`config.mk`:
```
export PLATFORM = asap7
export DESIGN_NAME = l2cache_tagv_array_flat
export DESIGN_NICKNAME = d
export VERILOG_FILES = /design/src/rtl/l2cache_tagv_array_if.sv /design/src/rtl/l2cache_tagv_array.sv /design/src/flat_wrapper.sv
export SDC_FILE = /design/constraint.sdc
export NUM_CORES = 2
export LEC_CHECK = 0
export ABC_CLOCK_PERIOD_IN_PS = 440
export BUFFER_PORTS_ARGS = -buffer_cell BUFx2_ASAP7_75t_R
export CORE_ASPECT_RATIO = 2
export CORE_MARGIN = 1.5
export CORE_UTILIZATION = 63
export CORNER = TC
export DETAILED_ROUTE_END_ITERATION = 6
export PLACE_DENSITY = 0.91
export SLEW_MARGIN = 15
export SYNTH_ARGS = -nofsm -noshare
export SYNTH_HDL_FRONTEND = slang
export SYNTH_SLANG_ARGS = --single-unit
```
`constraint.sdc`:
```
# times in ps, capacitances in fF
create_clock -name clk -period 440 [get_ports clk]
set_input_delay 66 -clock clk [delete_from_list [all_inputs] [get_ports clk]]
set_output_delay 66 -clock clk [all_outputs]
set_load 0.5 [all_outputs]
```
`src/rtl/l2cache_tagv_array_if.sv`:
```
// Lookup, write and flush-control bundle for the L2 tag/valid array.
// The master drives lookups, writes and flush requests; the slave is the array itself.
interface l2cache_tagv_array_if #(
    parameter int SET_WIDTH = 4,
    parameter int TAG_WIDTH = 25,
    parameter int WAY       = 8
);
    localparam int WAY_W = $clog2(WAY);

    logic [SET_WIDTH-1:0] rd_addr;
    logic [TAG_WIDTH-1:0] cmp_tag;
    logic [WAY_W-1:0]     rd_way_sel;
    logic [TAG_WIDTH-1:0] rd_tag;
    logic [WAY-1:0]       valid;
    logic [WAY-1:0]       hit;
    logic                 hit_any;
    logic [WAY_W-1:0]     hit_idx;
    logic [SET_WIDTH-1:0] wr_addr;
    logic [TAG_WIDTH-1:0] wr_tag;
    logic [WAY-1:0]       wr_we;
    logic [WAY-1:0]       wr_inv;
    logic                 flush_req;
    logic                 flush_busy;
    logic                 flush_done;

    modport master (
        output rd_addr, cmp_tag, rd_way_sel, wr_addr, wr_tag, wr_we, wr_inv, flush_req,
        input  rd_tag, valid, hit, hit_any, hit_idx, flush_busy, flush_done
    );

    modport slave (
        input  rd_addr, cmp_tag, rd_way_sel, wr_addr, wr_tag, wr_we, wr_inv, flush_req,
        output rd_tag, valid, hit, hit_any, hit_idx, flush_busy, flush_done
    );
endinterface

```
`src/rtl/l2cache_tagv_array.sv`:
```
// L2 tag/valid store: registered lookup with write-first bypass, per-way write/invalidate,
// and a flush sequencer that clears every valid bit, one set per cycle.
module l2cache_tagv_array #(
    parameter int SET_WIDTH = 4,
    parameter int TAG_WIDTH = 25,
    parameter int WAY       = 8
) (
    input  logic                clk,
    input  logic                rstn,
    l2cache_tagv_array_if.slave bus
);
    localparam int WAY_W = $clog2(WAY);
    localparam int SETS  = 1 << SET_WIDTH;

    typedef enum logic [1:0] {
        ST_IDLE  = 2'd0,
        ST_SWEEP = 2'd1,
        ST_DONE  = 2'd2
    } state_t;

    state_t               state_r;
    state_t               state_nx_s;
    logic [SET_WIDTH-1:0] cnt_r;
    logic [TAG_WIDTH-1:0] tag_mem_r [SETS][WAY];
    logic [WAY-1:0]       valid_mem_r [SETS];
    logic [WAY-1:0]       we_s;
    logic [WAY-1:0]       inv_s;
    logic [WAY-1:0]       byp_valid_s;
    logic [TAG_WIDTH-1:0] byp_tag_s [WAY];
    logic [WAY-1:0]       rd_valid_r;
    logic [TAG_WIDTH-1:0] rd_tag_r [WAY];
    logic [WAY_W-1:0]     rd_sel_r;
    logic [WAY-1:0]       hit_s;
    logic [WAY_W-1:0]     hit_idx_s;
    logic                 sweep_s;
    logic                 same_set_s;
    logic                 sweep_hit_s;

    // Writes are dropped while the sweep owns the valid array.
    assign sweep_s     = (state_r == ST_SWEEP);
    assign we_s        = sweep_s ? {WAY{1'b0}} : bus.wr_we;
    assign inv_s       = sweep_s ? {WAY{1'b0}} : bus.wr_inv;
    assign same_set_s  = (bus.wr_addr == bus.rd_addr);
    assign sweep_hit_s = sweep_s && (cnt_r == bus.rd_addr);

    // Flush FSM state register
    always_ff @(posedge clk or negedge rstn) begin
        if (!rstn) begin
            state_r <= ST_IDLE;
        end else begin
            state_r <= state_nx_s;
        end
    end

    // Flush FSM next-state logic
    always_comb begin
        state_nx_s = state_r;
        case (state_r)
            ST_IDLE: begin
                if (bus.flush_req) state_nx_s = ST_SWEEP;
                else               state_nx_s = ST_IDLE;
            end
            ST_SWEEP: begin
                if (cnt_r == {SET_WIDTH{1'b1}}) state_nx_s = ST_DONE;
                else                            state_nx_s = ST_SWEEP;
            end
            ST_DONE:  state_nx_s = ST_IDLE;
            default:  state_nx_s = ST_IDLE;
        endcase
    end

    // Sweep set counter, parked at zero outside the sweep
    always_ff @(posedge clk or negedge rstn) begin
        if (!rstn) begin
            cnt_r <= {SET_WIDTH{1'b0}};
        end else if (sweep_s) begin
            cnt_r <= cnt_r + SET_WIDTH'(1'b1);
        end else begin
            cnt_r <= {SET_WIDTH{1'b0}};
        end
    end

    // Valid storage: sweep clear, otherwise invalidate beats write per way
    always_ff @(posedge clk or negedge rstn) begin
        if (!rstn) begin
            for (int s = 0; s < SETS; s++) valid_mem_r[s] <= {WAY{1'b0}};
        end else if (sweep_s) begin
            valid_mem_r[cnt_r] <= {WAY{1'b0}};
        end else begin
            valid_mem_r[bus.wr_addr] <= (valid_mem_r[bus.wr_addr] | we_s) & ~inv_s;
        end
    end

    // Tag storage, never reset and never touched by the sweep
    always_ff @(posedge clk) begin
        for (int w = 0; w < WAY; w++) begin
            if (we_s[w]) tag_mem_r[bus.wr_addr][w] <= bus.wr_tag;
        end
    end

    // Write-first bypass into the lookup register
    always_comb begin
        byp_valid_s = {WAY{1'b0}};
        for (int w = 0; w < WAY; w++) begin
            if (sweep_hit_s)                  byp_valid_s[w] = 1'b0;
            else if (same_set_s && inv_s[w])  byp_valid_s[w] = 1'b0;
            else if (same_set_s && we_s[w])   byp_valid_s[w] = 1'b1;
            else                              byp_valid_s[w] = valid_mem_r[bus.rd_addr][w];
            if (same_set_s && we_s[w]) byp_tag_s[w] = bus.wr_tag;
            else                       byp_tag_s[w] = tag_mem_r[bus.rd_addr][w];
        end
    end

    // Lookup register: one-cycle read of the addressed set
    always_ff @(posedge clk or negedge rstn) begin
        if (!rstn) begin
            rd_valid_r <= {WAY{1'b0}};
            rd_sel_r   <= {WAY_W{1'b0}};
            for (int w = 0; w < WAY; w++) rd_tag_r[w] <= {TAG_WIDTH{1'b0}};
        end else begin
            rd_valid_r <= byp_valid_s;
            rd_sel_r   <= bus.rd_way_sel;
            for (int w = 0; w < WAY; w++) rd_tag_r[w] <= byp_tag_s[w];
        end
    end

    // Tag compare against the live cmp_tag; lowest hitting way wins the index
    always_comb begin
        hit_s     = {WAY{1'b0}};
        hit_idx_s = {WAY_W{1'b0}};
        for (int w = 0; w < WAY; w++) begin
            hit_s[w] = rd_valid_r[w] && (rd_tag_r[w] == bus.cmp_tag);
        end
        for (int w = WAY - 1; w >= 0; w--) begin
            if (hit_s[w]) hit_idx_s = WAY_W'(w);
            else          hit_idx_s = hit_idx_s;
        end
    end

    assign bus.valid      = rd_valid_r;
    assign bus.rd_tag     = rd_tag_r[rd_sel_r];
    assign bus.hit        = hit_s;
    assign bus.hit_any    = |hit_s;
    assign bus.hit_idx    = hit_idx_s;
    assign bus.flush_busy = sweep_s;
    assign bus.flush_done = (state_r == ST_DONE);
endmodule

```
`src/flat_wrapper.sv`:
```
// flat-port wrapper written by rule: the top's interface ports become plain ports
module l2cache_tagv_array_flat 
#(
    parameter int SET_WIDTH = 4,
    parameter int TAG_WIDTH = 25,
    parameter int WAY       = 8
)
  (clk, rstn, bus_rd_addr, bus_cmp_tag, bus_rd_way_sel, bus_wr_addr, bus_wr_tag, bus_wr_we, bus_wr_inv, bus_flush_req, bus_rd_tag, bus_valid, bus_hit, bus_hit_any, bus_hit_idx, bus_flush_busy, bus_flush_done);
  l2cache_tagv_array_if #(.SET_WIDTH(SET_WIDTH), .TAG_WIDTH(TAG_WIDTH), .WAY(WAY)) bus_i ();
  input  logic clk;
  input  logic rstn;
  input wire logic [$bits(bus_i.rd_addr)-1:0] bus_rd_addr;
  input wire logic [$bits(bus_i.cmp_tag)-1:0] bus_cmp_tag;
  input wire logic [$bits(bus_i.rd_way_sel)-1:0] bus_rd_way_sel;
  input wire logic [$bits(bus_i.wr_addr)-1:0] bus_wr_addr;
  input wire logic [$bits(bus_i.wr_tag)-1:0] bus_wr_tag;
  input wire logic [$bits(bus_i.wr_we)-1:0] bus_wr_we;
  input wire logic [$bits(bus_i.wr_inv)-1:0] bus_wr_inv;
  input wire logic [$bits(bus_i.flush_req)-1:0] bus_flush_req;
  output wire logic [$bits(bus_i.rd_tag)-1:0] bus_rd_tag;
  output wire logic [$bits(bus_i.valid)-1:0] bus_valid;
  output wire logic [$bits(bus_i.hit)-1:0] bus_hit;
  output wire logic [$bits(bus_i.hit_any)-1:0] bus_hit_any;
  output wire logic [$bits(bus_i.hit_idx)-1:0] bus_hit_idx;
  output wire logic [$bits(bus_i.flush_busy)-1:0] bus_flush_busy;
  output wire logic [$bits(bus_i.flush_done)-1:0] bus_flush_done;
  assign bus_i.rd_addr = bus_rd_addr;
  assign bus_i.cmp_tag = bus_cmp_tag;
  assign bus_i.rd_way_sel = bus_rd_way_sel;
  assign bus_i.wr_addr = bus_wr_addr;
  assign bus_i.wr_tag = bus_wr_tag;
  assign bus_i.wr_we = bus_wr_we;
  assign bus_i.wr_inv = bus_wr_inv;
  assign bus_i.flush_req = bus_flush_req;
  assign bus_rd_tag = bus_i.rd_tag;
  assign bus_valid = bus_i.valid;
  assign bus_hit = bus_i.hit;
  assign bus_hit_any = bus_i.hit_any;
  assign bus_hit_idx = bus_i.hit_idx;
  assign bus_flush_busy = bus_i.flush_busy;
  assign bus_flush_done = bus_i.flush_done;
  l2cache_tagv_array #(.SET_WIDTH(SET_WIDTH), .TAG_WIDTH(TAG_WIDTH), .WAY(WAY)) u_core (.clk(clk), .rstn(rstn), .bus(bus_i));
endmodule
```
==> out/results.ini <==
[sta]
worst_slack_ps=-121
worst_pin_slew_ps=285
setup_viol=37
clock.fmax_ghz=1.78
fin_crit_ps=561
hold_violations=0
slew_headroom=0.108
clock_skew_ps=17.3
rsz0062_at_grt=yes
slew_viol_final=0
period_share=1.28

[placement]
dp_hpwl_mm=45.5
pre_cts_slack_ps=-3.25
port_buffers=126
routabilityCongestion=0.748

[yosys]
yosysUniqueCellTypes=44
synth-xor-area-share=0.00745
synth_comb_area_leader=compound AO/OA/AOI/OAI gates
syn_inst=19140
yosys.area.top_type=DFFHQNx1
synth_top_area_share=0.382
synth_fa_ha_area_frac=0
yosysSeqAreaShare=0.436
syn_area_um2=2440
netlist_top_cells_area=DFFHQNx1 (38%), AO21x1 (19%), NOR2x1 (11%)
synth_ff_type=DFFHQNx1
synth_area_per_cell_um2=0.127
ys_ff_latch=3545
synth-async-reset-ratio=0.0973
synth-compound-area-share=0.277
ys_warn_count=1
synthSimpleGateAreaFrac=0.210

[cts]
clockRootBuffer=BUFx24
cts_tree=done
htree_levels=4
path_clk_slew_ps=20
clockBufferDepth=4
clock-sinks=3545
cts_buffers=165
clk_latency_ps=149

[layout]
area.growth.synth_to_final_pct=5.16
regArea_um2=1060
nFillCells=16691
drive_gt1_frac=0.219
layout_common_cells=AO21x1 (5399), DFFHQNx1 (3200), NOR2x1 (3042)
final_common_cell=AO21x1
multiInputGateArea_um2=1210
antenna_cells=0
finalNetCount=18998

[die]
coreArea_um2=3860
die-area_um2=4280
die_height_um=91.0
io_pins=127
row_count=325
die_w_um=47.0
initial_core_util=0.633

[worst_setup_path]
start_kind=flop
cp.arrival_ps=495
required_ps=374
worstSetupPathType=flop to output pin
crit_fanout=3
reg2reg_slack_ps=20
worstRegToRegCells=9
endpoint=bus_hit_idx[2]
cp-startpoint=u_core.rd_tag_r[5]$_DFF_PN0_
cp-end-kind=output pin
r2r_start=u_core.state_r[0]$_DFF_PN0_
r2r_end=u_core.tag_mem_r[11][148]$_DFFE_PP_

[power_and_ir_drop]
p_leak_nw=2270
power.total_mw=44.4
cellPowerDensity_nw_per_um2=17300
irDropWorstVdd_mv=6.77

[grt]
grt_pass1_vias=156271
grt_pass1_wl_mm=95.8
overflow=0
grt_util_all_layers=0.182
grt_max_degree=100

[detailed_routing]
ant_nets=0
avgRoutedWirePerCell_um=3.40
num_vias=176378
first_pass_iters=6
wl_mm=67.5
drtIter0Drc=4737
drc=0
vias_per_cell=8.89

[run_status]
violations=setup timing
status=finished, violations left

[hold_path]
hold_class=input port to async pin

[flow_run]
max_cap_viol_count=0

[what timing repair did]
action                                 4_1_cts  5_1_grt
setup endpoints to repair                   38       37
endpoints found under the hold margin      843       10
hold buffers                               111        1
setup buffers                               28       16
gates resized for setup                     97        8
gates cloned                                15        3
pin swaps                                   65       43
[cells in the mapped netlist, drive strengths merged, types with 63 or more instances]
library cell     n
OA211          556
DFFASRHQN      345
AO21          5399
OAI21          519
AND3           423
OA21           497
NAND2          640
NOR2          3042
BUF           1912
AO22            63
INV            540
OR3            181
DFFHQN        3200
AND2          1469
XNOR2           99
AO32            74
[stage by stage]
step	cells	area [um2]	hold WS, ps	TNS (ps)	util
after floorplan	19484	2450	44.8	0	-
after CTS	19831	2560	0.0960	-3084	0.664
after global placement	19392	2450	51.2	-3.76	0.636
after detailed placement	19392	2450	51.7	-5.03	0.636
after global routing	19851	2570	7.63	-2643	0.665
final	19851	2570	14.0	-2365	0.665
[area by class of cell]
| cell class | count | area share |
|---|---|---|
| repair buffers | 1179 | 0.0531 |
| tie cells | 345 | 0.00588 |
| flip-flops and latches | 3545 | 0.415 |
| multi-input cells | 13142 | 0.471 |
| clock inverters | 40 | 0.00184 |
| clock buffers | 247 | 0.0348 |
| inverters | 540 | 0.00938 |
| well taps | 813 | 0.00924 |
[power breakdown]
group | internal (mW) | leakage, nW | switching (mW) | total [mW]
clock network | 4.59 | 148 | 3.33 | 7.93
registers | 18.5 | 770 | 3.56 | 22.1
logic | 8.76 | 1350 | 5.70 | 14.5
total | 31.9 | 2270 | 12.6 | 44.4
[flip-flops by register name (all words and copies together) (netlist names)]
register,cells
u_core.state_r,2
u_core.valid_mem_r,128
u_core.rd_sel_r,3
u_core.rd_tag_r,200
u_core.bus.valid,8
u_core.tag_mem_r,3200
u_core.cnt_r,4
[worst min path at each step]
stage	start	to	slack (ps)	cells past startpoint
6_report	rstn	u_core.valid_mem_r[52]$_DFFE_PN0P_	14	5
5_1_grt	rstn	u_core.valid_mem_r[52]$_DFFE_PN0P_	8	5
4_1_cts	rstn	u_core.rd_sel_r[1]$_DFF_PN0_	0.1	6
3_5_place_dp	u_core.tag_mem_r[12][108]$_DFFE_PP_	u_core.tag_mem_r[12][108]$_DFFE_PP_	52	1
3_3_place_gp	u_core.tag_mem_r[12][154]$_DFFE_PP_	u_core.tag_mem_r[12][154]$_DFFE_PP_	51	1
2_1_floorplan	rstn	u_core.bus.valid[0]$_DFF_PN0_	45	0
[layer usage]
metal	routed length, um	share of wire	vias up	GRT usage
M1	-	-	63087	-
M2	16500	0.24	94140	0.338
M3	34400	0.51	16393	0.398
M4	9730	0.14	2573	0.0377
M5	6470	0.096	135	0.107
M6	111	0.0016	50	0.0000725
M7	303	0.0045	-	0.00607
[worst max-delay path, stage by stage (launching register included)]
cell	delay, ps
DFFASRHQNx1	78
XNOR2x2	44
OR4x1	38
OR3x1	32
OR4x1	50
INVx2	21
OR4x1	26
AND4x1	38
BUFx3	20
[kinds of logic (layout without fill, tap and decap cells)]
| kind of cell | after synthesis | after routing |
|---|---|---|
| AOI/OAI and AO/OA | 7190 | 7190 |
| xor gates and xnor gates | 113 | 113 |
| buffers and inverters | 2452 | 2006 |
| DFF | 3545 | 3545 |
| other | 1 | 345 |
| and+or+nand+nor | 5839 | 5839 |
(Power assumes the default switching activity.)
